File: config.mk
export PLATFORM = asap7
export DESIGN_NAME = clock_divider_prog
export DESIGN_NICKNAME = d
export VERILOG_FILES = /design/src/rtl/clock_divider_prog.sv
export SDC_FILE = /design/constraint.sdc
export NUM_CORES = 1
export LEC_CHECK = 0
export BUFFER_PORTS_ARGS = -buffer_cell BUFx2_ASAP7_75t_R
export CAP_MARGIN = 20
export CELL_PAD_IN_SITES_DETAIL_PLACEMENT = 1
export CELL_PAD_IN_SITES_GLOBAL_PLACEMENT = 2
export CORE_MARGIN = 3
export CORE_UTILIZATION = 43
export CORNER = BC
export CTS_CLUSTER_SIZE = 12
export DETAILED_ROUTE_END_ITERATION = 12
export PLACE_DENSITY = 0.92
export SLEW_MARGIN = 20
export SYNTH_ARGS = -nofsm -noshare
export SYNTH_HDL_FRONTEND = slang
export SYNTH_SLANG_ARGS = --single-unit
File: constraint.sdc
# times in ps, capacitances in fF
create_clock -name clk_in -period 560 [get_ports clk_in]
set_clock_uncertainty 20 [all_clocks]
set_input_delay 56 -clock clk_in [delete_from_list [all_inputs] [get_ports clk_in]]
set_output_delay 56 -clock clk_in [all_outputs]
set_load 5 [all_outputs]
File: src/rtl/clock_divider_prog.sv
// Runtime-programmable clock divider: period and high time load through a
// valid/ready slot and take effect only at a period boundary or while idle.
module clock_divider_prog #(
  parameter int WIDTH          = 16,
  parameter int DEFAULT_PERIOD = 14000,
  parameter int DEFAULT_HIGH   = 7000
) (
  input  logic             clk_in,
  input  logic             reset,
  input  logic             en,
  input  logic             cfg_valid,
  output logic             cfg_ready,
  input  logic [WIDTH-1:0] cfg_period,
  input  logic [WIDTH-1:0] cfg_high,
  output logic             clk_out,
  output logic             tick,
  output logic             running,
  output logic             cfg_pending
);

  localparam logic [WIDTH-1:0] DEF_PERIOD = WIDTH'(DEFAULT_PERIOD);
  localparam logic [WIDTH-1:0] DEF_HIGH   = WIDTH'(DEFAULT_HIGH);

  logic [WIDTH-1:0] r_cnt;
  logic [WIDTH-1:0] r_cur_period;
  logic [WIDTH-1:0] r_cur_high;
  logic [WIDTH-1:0] r_pend_period;
  logic [WIDTH-1:0] r_pend_high;
  logic             r_pending;
  logic             r_running;
  logic             r_clk_out;
  logic             r_tick;

  logic [WIDTH-1:0] w_clamp_period;
  logic [WIDTH-1:0] w_clamp_high;
  logic [WIDTH-1:0] w_cnt_inc;
  logic             w_accept;
  logic             w_wrap;
  logic             w_apply;

  // Clamp so every period has at least one high and one low cycle.
  always_comb begin
    w_clamp_period = (cfg_period < WIDTH'(2)) ? WIDTH'(2) : cfg_period;
    if (cfg_high == '0)
      w_clamp_high = WIDTH'(1);
    else if (cfg_high >= w_clamp_period)
      w_clamp_high = w_clamp_period - WIDTH'(1);
    else
      w_clamp_high = cfg_high;
  end

  assign w_cnt_inc = r_cnt + WIDTH'(1);
  assign w_accept  = cfg_valid & ~r_pending;
  assign w_wrap    = (r_cnt == r_cur_period - WIDTH'(1));
  assign w_apply   = r_pending & (~en | ~r_running | w_wrap);

  always_ff @(posedge clk_in) begin
    if (reset) begin
      r_cnt         <= '0;
      r_cur_period  <= DEF_PERIOD;
      r_cur_high    <= DEF_HIGH;
      r_pend_period <= DEF_PERIOD;
      r_pend_high   <= DEF_HIGH;
      r_pending     <= 1'b0;
      r_running     <= 1'b0;
      r_clk_out     <= 1'b0;
      r_tick        <= 1'b0;
    end else begin
      // Accept and apply are mutually exclusive: accept needs an empty slot.
      if (w_accept) begin
        r_pend_period <= w_clamp_period;
        r_pend_high   <= w_clamp_high;
        r_pending     <= 1'b1;
      end else if (w_apply) begin
        r_cur_period  <= r_pend_period;
        r_cur_high    <= r_pend_high;
        r_pending     <= 1'b0;
      end

      if (!en) begin
        r_cnt     <= '0;
        r_clk_out <= 1'b0;
        r_tick    <= 1'b0;
        r_running <= 1'b0;
      end else if (!r_running || w_wrap) begin
        r_cnt     <= '0;
        r_clk_out <= 1'b1;
        r_tick    <= 1'b1;
        r_running <= 1'b1;
      end else begin
        r_cnt     <= w_cnt_inc;
        r_clk_out <= (w_cnt_inc < r_cur_high);
        r_tick    <= 1'b0;
      end
    end
  end

  assign cfg_ready   = ~r_pending;
  assign cfg_pending = r_pending;
  assign clk_out     = r_clk_out;
  assign tick        = r_tick;
  assign running     = r_running;

endmodule

==> Yosys cells after proc, flatten, opt, wreduce, memory -nomap -nowiden <==
Cells that the tools add are included.
{ "totals": {"regBits": 84, "inputBits": 36, "elab_cells": 38} }
{ "classes": {"addsub": 3, "n_lt_le_gt_ge": 3, "n_eq_ne": 1, "n_mux": 7, "n_bitwise": 8, "reduce_logical": 7} }
{ "ops": {"columns": ["cell", "count"], "rows": [
  ["16-bit 2-to-1 mux", 3],
  ["16-bit by 1-bit subtractor with 16-bit output, second input constant", 2],
  ["16-bit by 1-bit adder with 16-bit output, second input constant", 1],
  ["16-bit equality test", 1],
  ["16-bit >= comparator", 1],
  ["16-bit logical NOT", 1],
  ["16-bit less-than comparator", 1],
  ["16-bit by 2-bit less-than comparator with 1-bit output, second input constant", 1],
  ["1-bit 2-to-1 mux", 4],
  ["1-bit NOT", 4],
  ["3-bit OR reduction", 1],
  ["1-bit AND", 2],
  ["1-bit OR", 2],
  ["2-bit AND reduction", 1],
  ["2-bit nonzero test", 1],
  ["2-bit OR reduction", 1],
  ["1-bit logical NOT", 1],
  ["1-bit logical OR", 1]
]} }

==> Depth between registers and ports, before layout <==
Gate-level depths: netlist of the first run.
{ "depth": {"word_depth": 6, "ltp_mapped": 13, "depth_no_buf": 10} }

==> Least setup slack after synthesis of the first run <==
OpenSTA, ideal clock, no wires.
{ "synth_timing": {"path_kind": "input to register", "from": "input port cfg_period[10]", "to": "register r_pend_high[12]", "setup_time_ps": 9.1, "arrival_time_ps": 311.4, "required_ps": 530.9, "path_slack_ps": 219.6, "stages": 10, "path_cell_list": "BUFx3 OR5x1 OR4x1 NAND3x1 OR3x1 OR3x1 OR3x1 XNOR2x2 OA211x2 OR3x1"} }
{ "synth_via": {"elab_chain_cells": 5, "elab_cells_between_ends": 6, "cone_classes": "add/sub (1); order compare (2); mux (3)"} }
{ "synth_rtl": {"columns": ["element", "line", "rtl"], "rows": [
  ["from (decl)", "13", "input logic [WIDTH-1:0] cfg_period,"],
  ["16-bit by 2-bit less-than comparator with 1-bit output", "43", "w_clamp_period = (cfg_period < WIDTH'(2)) ? WIDTH'(2) : cfg_period;"],
  ["16-bit 2-to-1 mux (*)", "43", null],
  ["16-bit by 1-bit subtractor with 16-bit output or 16-bit >= comparator (tied branches)", "47, 46", null],
  ["16-bit 2-to-1 mux (*)", "46", "else if (cfg_high >= w_clamp_period)"],
  ["16-bit 2-to-1 mux (*)", "44", "if (cfg_high == '0)"],
  ["to (signal assigned)", "72", "r_pend_high <= w_clamp_high;"],
  ["to (decl)", "28", "logic [WIDTH-1:0] r_pend_high;"]
]} }
Every way passes the cells marked *; elsewhere a longest branch is shown, timed or not.
A chain may end at the register's enable or synchronous reset.

==> Worst setup path after layout of the first run <==
{ "layout_timing": {"from": "register r_cur_period[2]", "to": "register r_cur_high[0]"} }
{ "layout_via": {"elab_chain_cells": 5} }
{ "layout_rtl": {"columns": ["element", "line", "rtl"], "rows": [
  ["from (decl)", "25", "logic [WIDTH-1:0] r_cur_period;"],
  ["from (signal assigned)", "75", "r_cur_period <= r_pend_period;"],
  ["16-bit by 1-bit subtractor with 16-bit output", "54", "assign w_wrap = (r_cnt == r_cur_period - WIDTH'(1));"],
  ["16-bit equality test", "54", null],
  ["1-bit OR", "55", "assign w_apply = r_pending & (~en | ~r_running | w_wrap);"],
  ["1-bit AND", "55", null],
  ["2-bit AND reduction (no source line)", null, null],
  ["to (signal assigned)", "76", "r_cur_high <= r_pend_high;"],
  ["to (decl)", "26", "logic [WIDTH-1:0] r_cur_high;"]
]} }
No other way between the ends.

==> results.cfg, run 1 <==
[timing]
slew_headroom_pct = 30.9
rsz0062_at_grt = no
worst_slack_ps = 165
finalHoldViolCount = 0
period_share_pct = 70.5
tightest_slew_ps = 221
setup_viol = 0
report.final.slew_viol_count = 0
tns_ps = 0
max_freq_mhz = 2530
period_needed_ps = 395

[grt]
grt.overflow.total = 0
grt_max_degree = 49
grt_pass1_wl_um = 2460
grt_pass1_vias = 4984
gr-usage-all-layers_pct = 4.89

[critical_path]
worstPathMaxFanout = 48
slowest_delay_ps = 68
crit_start = r_cur_period[2]
worstReg2RegEnd = r_cur_high[0]
critPathSlowestCell = OA21x2
path_class = register to register
cp_data_arrival_time_ps = 417
start_kind = register
reg2reg_depth = 10
crit_chain = AND5x2 -> AND5x1 -> AND2x2 -> XOR2x2 -> AO21x1 -> AO32x1 -> AO21x2 -> OA21x2 -> NAND2x1 -> OA211x2
crit_end = r_cur_high[0]
r2r_setup_slack_ps = 165
crit_path_end_kind = register
r2r-start = r_cur_period[2]
critical_path_required_ps = 582

[placed_design]
gp_congestion = 0.529
pre_cts_slack_ps = 168
dp.cells = 715
portBuffers = 40
dpl.hpwl_um = 1190

[detailed_routing]
via_per_inst = 7.15
wl_um = 1530
vias = 5231
routedWlPerCell_um = 2.09
first_pass_iters = 3
first_iter_violations = 116
route.detailed.drc = 0
antenna_left = 0

[floorplanning]
start_util_pct = 44.6
die_w_um = 19.4
dieHeight_um = 19.4
placementRows = 48
design.core.area_um2 = 173
io_pins = 41
die_area_um2 = 376

[layout]
layout.nets = 668
register_area_um2 = 24.5
layoutNonFillerInstCount = 732
syn2layout_area_growth_pct = 7.22
fillers = 1114
final_layout_size_suffix_gt1_share_pct = 36.5
multiInputGateArea_um2 = 47.0
antenna_cells = 0
final_core_util_pct = 47.8

[synthesis]
synth_top_area_share_pct = 31.8
yosysTopAreaCell = DFFHQNx1
syn_area_um2 = 77.1
ys_warn_count = 1
ys_seq_elements = 84
synthTopCellsByArea = DFFHQNx1, NAND2x1, OA211x2, XNOR2x2, XOR2x2
yosysUniqueCellTypes = 43
async_reset_ff_share_pct = 0
synthFlopType = DFFHQNx1
synth_cells = 612
syn_nets = 648
syn-mean-instance-area_um2 = 0.126
yosysSeqAreaShare_pct = 31.8

[outcome]
status = finished, final reports clean

[power_and_ir_drop]
power_mw = 0.542
p_per_area_nw_per_um2 = 6560
peakVddDrop_mv = 1.94
p_leak_nw = 53.8

[cts]
cts_resized = 0
clock_sinks = 84
clkLatencyLatePin_ps = 50
cts_max_path_buffers = 2
root_buffer = BUFx4
htree_levels = 3
cts-buffers-inserted = 9
path_clk_slew_ps = 21
cts_tree = built

[worst_hold_path]
min_path_type = input port to register

[job]
cap_violations = 0
metal layers:
metal	part of all wire (%)	GRT usage [%]	vias to the layer above	wire length (um)
M1	-	-	2146	-
M2	42	10.8	2896	642
M3	46	9.09	164	709
M4	9.9	2.78	25	151
M5	1.8	1.20	0	27
M6	0	0	0	0
M7	0	0	-	0
cells in the final DEF (no fill, tap or decap), types with 3 or more instances in the layout:
master / n
NAND2x1: 88
DFFHQNx1: 84
INVx1: 59
OA211x2: 46
BUFx2: 42
AO21x1: 33
OR3x1: 29
AND2x2: 25
XNOR2x2: 22
NOR2x1: 22
XOR2x2: 21
OA21x2: 21
AND3x1: 18
OR2x2: 15
OAI21x1: 14
AO21x2: 11
BUFx4: 9
OR5x1: 8
AND4x1: 6
OR4x1: 6
AOI211x1: 5
AND5x1: 4
OAI22x1: 4
NAND3x1: 4
AOI21x1: 4
NOR3x1: 3
AO32x1: 3
MAJx2: 3
AOI22x1: 3
AO22x1: 3
AOI221x1: 3
worst max-delay path: cells and delay by family, from the launching register on:
| family | cells | cell delay (ps) |
|---|---|---|
| AO/OA/AOI/OAI | 5 | 152 |
| AND/OR/NAND/NOR | 4 | 121 |
| flip-flops | 1 | 56 |
| XOR/XNOR | 1 | 20 |
report_power, final:
part / leakage (nW) / internal (mW) / total [mW] / switching, mW
clock network: 1.92 / 0.0916 / 0.179 / 0.0874
logic: 39.2 / 0.0535 / 0.106 / 0.0527
registers: 12.7 / 0.243 / 0.257 / 0.0139
sequential cells by signal, indices dropped and copies added (netlist names):
signal,flops
r_cnt,16
clk_out,1
r_cur_period,16
r_pend_high,16
running,1
tick,1
r_cur_high,16
cfg_pending,1
r_pend_period,16
synthesized netlist by cell type, types with 2 or more instances:
cell / instances
AO21x1: 33
XNOR2x2: 22
BUFx2: 25
AO32x1: 3
NOR2x1: 22
AOI21x1: 4
MAJx2: 3
XOR2x2: 21
OA211x2: 46
OR5x1: 8
AO21x2: 11
OAI22x1: 4
AOI221x1: 3
OA21x2: 21
AND3x1: 18
AND4x1: 6
OA31x2: 2
OA22x2: 2
OAI21x1: 14
OR4x1: 6
NAND3x1: 4
NOR3x1: 3
INVx1: 59
BUFx3: 4
OR3x1: 29
AND2x2: 25
AO22x1: 3
AND5x1: 4
OR2x2: 15
DFFHQNx1: 84
BUFx6f: 3
AOI22x1: 3
NAND2x1: 88
AOI211x1: 5
kinds of logic after synthesis:
kind of cell / after synthesis / synth area share (%)
compound gates: 156 / 23.2
simple gates: 232 / 28.1
flops: 84 / 31.8
xor+xnor: 44 / 9.17
fa+ha+maj: 3 / 0.511
buf+inv: 93 / 7.22
how the worst min path moves through the flow:
stage / from / to / depth (start not counted)
floorplan: r_pend_high[15] / r_pend_high[15] / 1
global placement: r_pend_high[15] / r_pend_high[15] / 1
detailed placement: r_pend_high[15] / r_pend_high[15] / 1
CTS: cfg_high[5] / r_pend_high[5] / 3
global route: cfg_valid / cfg_pending / 2
finish: cfg_valid / cfg_pending / 2
area by class of cell:
cell class                 count  area share [%]
clock buffer                  11            2.17
clock inverter                 4           0.988
inverter                      59            3.12
multi-input combinational    435            56.9
sequential                    84            29.6
tap                           96            3.39
timing repair buffer          43            3.81
per-stage QoR:
stage          instance area [um^2]  hold WS, ps
2_1_floorplan                  77.1         20.5
3_3_place_gp                   79.9         22.3
3_5_place_dp                   79.9         22.7
4_1_cts                        82.6         1.35
5_1_grt                        82.7         4.37
6_report                       82.7         8.09
timing repair:
action,4_1_cts,5_1_grt
setup buffers,0,0
endpoints found under the hold margin,1,1
hold buffers,1,1
No activity file was read; power rests on OpenSTA's default activity.
==> run 2: changes to the inputs <==
- CORE_UTILIZATION: 43 -> 40
- PLACE_DENSITY: 0.92 -> 0.86
- clock period: 560 -> 370 ps (I/O delays scaled with it)
==> results.cfg, run 2 (same netlist as run 1, synthesis figures left out) <==
[critical_path]
path_buf_inv = 0
path_class = register to register
cp_data_arrival_time_ps = 362
crit_chain = OR5x1 -> OR5x1 -> OR5x2 -> NOR2x2 -> NOR2x1 -> OAI22x1 -> NAND3x1 -> OR3x1 -> AO32x1 -> NAND3x1
critical_path_required_ps = 390
worstPathMaxFanout = 6
crit_path_end_kind = register
critPathTopFamily = simple AND/OR/NAND/NOR gates
start_kind = register
critPathSlowestCell = OR5x2
slowest_delay_ps = 51

[grt]
grt_pass1_wl_um = 2560
grt_max_degree = 37
grt.overflow.total = 0
grt_pass1_vias = 5218
gr-usage-all-layers_pct = 4.94

[power_and_ir_drop]
clockPowerShare_pct = 31.6
swShare_pct = 30.8
power_mw = 0.815
peakVddDrop_mv = 2.88
internal-power_mw = 0.564
p_per_area_nw_per_um2 = 9500
pwr-share-comb_pct = 20.9
p_leak_nw = 56.0
power_frac_seq_pct = 47.5
switching_power_mw = 0.251

[floorplanning]
start_util_pct = 41.3
die_area_um2 = 395
io_pins = 41
design.core.area_um2 = 187
placementRows = 50
dieHeight_um = 19.9
die_w_um = 19.9

[detailed_routing]
antenna_left = 0
wl_um = 1600
first_pass_iters = 4
first_iter_violations = 176
routedWlPerCell_um = 2.07
via_per_inst = 6.94
route.detailed.drc = 0
vias = 5349

[layout]
layout_common_cells = NAND2x1, DFFHQNx1, BUFx2
final_layout_size_suffix_gt1_share_pct = 39.8
layout.nets = 702
syn2layout_area_growth_pct = 11.3
antenna_cells = 0
mostFrequentLayoutCell = NAND2x1

[placed_design]
dpl.hpwl_um = 1230
portBuffers = 40
gp_congestion = 0.519

[outcome]
status = finished, final reports clean

[cts]
cts_setup_buffers = 0
cts-buffers-inserted = 9
path_clk_slew_ps = 25
root_buffer = BUFx4
cts_max_path_buffers = 2
cts_tree = built
htree_levels = 3
holdBufCountCts = 24
cts_resized = 0
clock_sinks = 84
clkLatencyLatePin_ps = 51

[timing]
tightest_slew_ps = 109
whs_ps = 1.90
finalHoldViolCount = 0
tns_ps = 0
rsz0062_at_grt = no
report.final.slew_viol_count = 0
slew_headroom_pct = 66.1
setup_viol = 0
max_freq_mhz = 2930
period_share_pct = 92.4
period_needed_ps = 342

[job]
cap_violations = 0

[worst_hold_path]
min_path_type = input port to register
==> run 2: cell count changes in the layout (fill, tap and decap cells not counted), sizes merged <==
cell | before | now
BUF | 54 | 87
CKINVDC | 2 | 4
==> run 2: worst register-to-register path, stage by stage (launching register included) <==
cell and delay, ps:
DFFHQNx1 50, OR5x1 47, OR5x1 51, OR5x2 52, NOR2x2 14, NOR2x1 13
OAI22x1 13, NAND3x1 12, OR3x1 22, AO32x1 25, NAND3x1 11
==> run 2: final timing paths <==
check,startpoint,end,slack [ps],cells past startpoint
hold reg to reg,r_pend_period[1],r_pend_period[1],24,1
hold / removal,cfg_period[15],r_pend_period[15],2,3
setup reg to reg,r_cnt[3],clk_out,28,10
setup / recovery,r_cnt[3],clk_out,28,10
==> run 2: cell type report <==
type	instances	area, um^2
Clock inverter	6	1.50
Inverter	59	2.58
Clock buffer	10	1.36
Sequential cell	84	24.5
Multi-Input combinational cell	435	47.0
Fill cell	1195	101
Tap cell	100	2.92
Timing Repair Buffer	77	5.90
==> run 2: metal layers <==
layer	wire length, um	part of all wire, %	vias up	GRT usage (%)
M1	-	-	2215	-
M2	659	41	2924	10.9
M3	752	47	191	9.52
M4	158	9.9	19	2.39
M5	27	1.7	0	1.21
M6	0	0	0	0
M7	0	0	-	0
==> run 2: stage by stage <==
step	instances	setup slack (ps)	instance area [um^2]	util [%]
after global routing	771	20.2	85.8	46.0
after detailed placement	730	26.5	81.1	43.5
after floorplan	612	37.3	77.1	-
after CTS	770	28.2	85.7	45.9
final	771	28.3	85.8	46.0
after global placement	730	30.6	81.1	43.5
==> run 2: power by group through the flow <==
stage,clock network [mW],logic [mW],registers [mW]
floorplan,0,0.140,0.399
CTS,0.261,0.171,0.387
global placement,0,0.163,0.401
global route,0.271,0.179,0.389
detailed placement,0,0.165,0.401
finish,0.258,0.170,0.387
==> run 3: changes to the inputs <==
- BUFFER_PORTS_ARGS: -buffer_cell BUFx2_ASAP7_75t_R -> -buffer_cell BUFx3_ASAP7_75t_R
==> results.cfg, run 3 (same netlist as run 1, synthesis figures left out) <==
[cts]
clkLatencyLatePin_ps = 50
htree_levels = 3
cts_tree = built
root_buffer = BUFx4
path_clk_slew_ps = 22
clock_sinks = 84
cts_setup_buffers = 0
cts_max_path_buffers = 2
cts-buffers-inserted = 9

[floorplanning]
placementRows = 50
die_area_um2 = 395
design.core.area_um2 = 187
io_pins = 41
start_util_pct = 41.3
die_w_um = 19.9
dieHeight_um = 19.9

[grt]
grt_pass1_wl_um = 2600
grt_max_degree = 37
grt_pass1_vias = 5254
grt.overflow.total = 0
gr-usage-all-layers_pct = 5.04

[detailed_routing]
first_iter_violations = 117
first_pass_iters = 2
wl_um = 1620
antenna_left = 0
via_per_inst = 6.84
route.detailed.drc = 0
routedWlPerCell_um = 2.07
vias = 5337

[critical_path]
critPathTopFamily = simple AND/OR/NAND/NOR gates
path_buf_inv = 0
critPathSlowestCell = OR5x1
crit_path_end_kind = register
critical_path_required_ps = 389
crit_chain = OR5x1 -> OR5x1 -> OR5x2 -> NOR2x2 -> NOR2x1 -> OAI22x1 -> NAND3x1 -> OR3x1 -> AO32x1 -> NAND3x1
slowest_delay_ps = 52
path_class = register to register
start_kind = register
cp_data_arrival_time_ps = 362
worstPathMaxFanout = 6

[power_and_ir_drop]
p_per_area_nw_per_um2 = 9580
peakVddDrop_mv = 2.33
swShare_pct = 29.5
switching_power_mw = 0.245
pwr-share-comb_pct = 21.5
p_leak_nw = 57.7
internal-power_mw = 0.585
clockPowerShare_pct = 31.9
power_frac_seq_pct = 46.6

[timing]
rsz0062_at_grt = no
worst_slack_ps = 26.5
whs_ps = 2.91
period_needed_ps = 344
max_freq_mhz = 2910
tightest_slew_ps = 114
slew_headroom_pct = 64.5
setup_viol = 0
report.final.slew_viol_count = 0
tns_ps = 0
period_share_pct = 92.8
finalHoldViolCount = 0

[placed_design]
dpl-instance-area_um2 = 82.0
dpl.hpwl_um = 1240
portBuffers = 40
pre_cts_slack_ps = 23.9
gp_congestion = 0.532

[layout]
antenna_cells = 0
mostFrequentLayoutCell = NAND2x1
fin_area_um2 = 86.7
layout.nets = 711
final_layout_size_suffix_gt1_share_pct = 40.6
layout_common_cells = NAND2x1, DFFHQNx1, INVx1
syn2layout_area_growth_pct = 12.4

[outcome]
status = finished, final reports clean

[job]
cap_violations = 0

[worst_hold_path]
min_path_type = input port to register
run 3: cell types whose count changed in the layout (fill, tap and decap cells not counted):
cell,delta
BUFx2,-33
CKINVDCx8,-1
INVx8,+1
BUFx12,+1
INVx6,+1
BUFx3,+40
BUFx6f,+2
CKINVDCx5p33,-1
CKINVDCx6p67,-1
run 3: per-layer routing:
metal  track usage, %  up-vias  wire length [um]
M1                  -     2234                 -
M2               10.7     2947               677
M3               9.93      126               771
M4               2.36       30               128
M5               1.43        0                38
M6                  0        0                 0
M7                  0        -                 0
run 3: stage by stage:
step | total power [mW] | instances | utilization [%]
floorplan | 0.539 | 612 | -
global placement | 0.568 | 732 | 43.9
detailed placement | 0.571 | 732 | 43.9
CTS | 0.833 | 779 | 46.4
global route | 0.853 | 780 | 46.4
finish | 0.830 | 780 | 46.4
run 3: timing repair:
item | CTS | global route
hold buffers | 31 | 1
endpoints found under the hold margin | 26 | 1
gates resized for setup | 0 | 0
endpoints found under the setup margin | 0 | 0
run 3: worst paths after layout:
kind	from	end	slack [ps]	cells past startpoint
max	r_cnt[3]	clk_out	26	10
min	cfg_period[11]	r_pend_period[11]	3	3
max reg2reg	r_cnt[3]	clk_out	26	10
min reg2reg	r_pend_period[1]	r_pend_period[1]	24	1
run 3: worst register-to-register path, stage by stage (launching register included):
cell      delay [ps]
DFFHQNx1          49
OR5x1             46
OR5x1             52
OR5x2             53
NOR2x2            14
NOR2x1            13
OAI22x1           14
NAND3x1           13
OR3x1             22
AO32x1            24
NAND3x1           12
run 3: area by class of cell:
cell class,count,area [um^2]
Timing Repair Buffer,86,7.29
Clock buffer,11,1.59
Multi-Input combinational cell,435,47.0
Clock inverter,5,0.773
Tap cell,100,2.92
Sequential cell,84,24.5
Inverter,59,2.58
Fill cell,1215,99.9
run 3: power groups by stage:
| stage | logic (mW) | clock network, mW | registers, mW |
|---|---|---|---|
| 2_1_floorplan | 0.140 | 0 | 0.399 |
| 6_report | 0.178 | 0.265 | 0.387 |
| 3_5_place_dp | 0.171 | 0 | 0.401 |
| 3_3_place_gp | 0.167 | 0 | 0.400 |
| 4_1_cts | 0.179 | 0.267 | 0.387 |
| 5_1_grt | 0.187 | 0.278 | 0.388 |
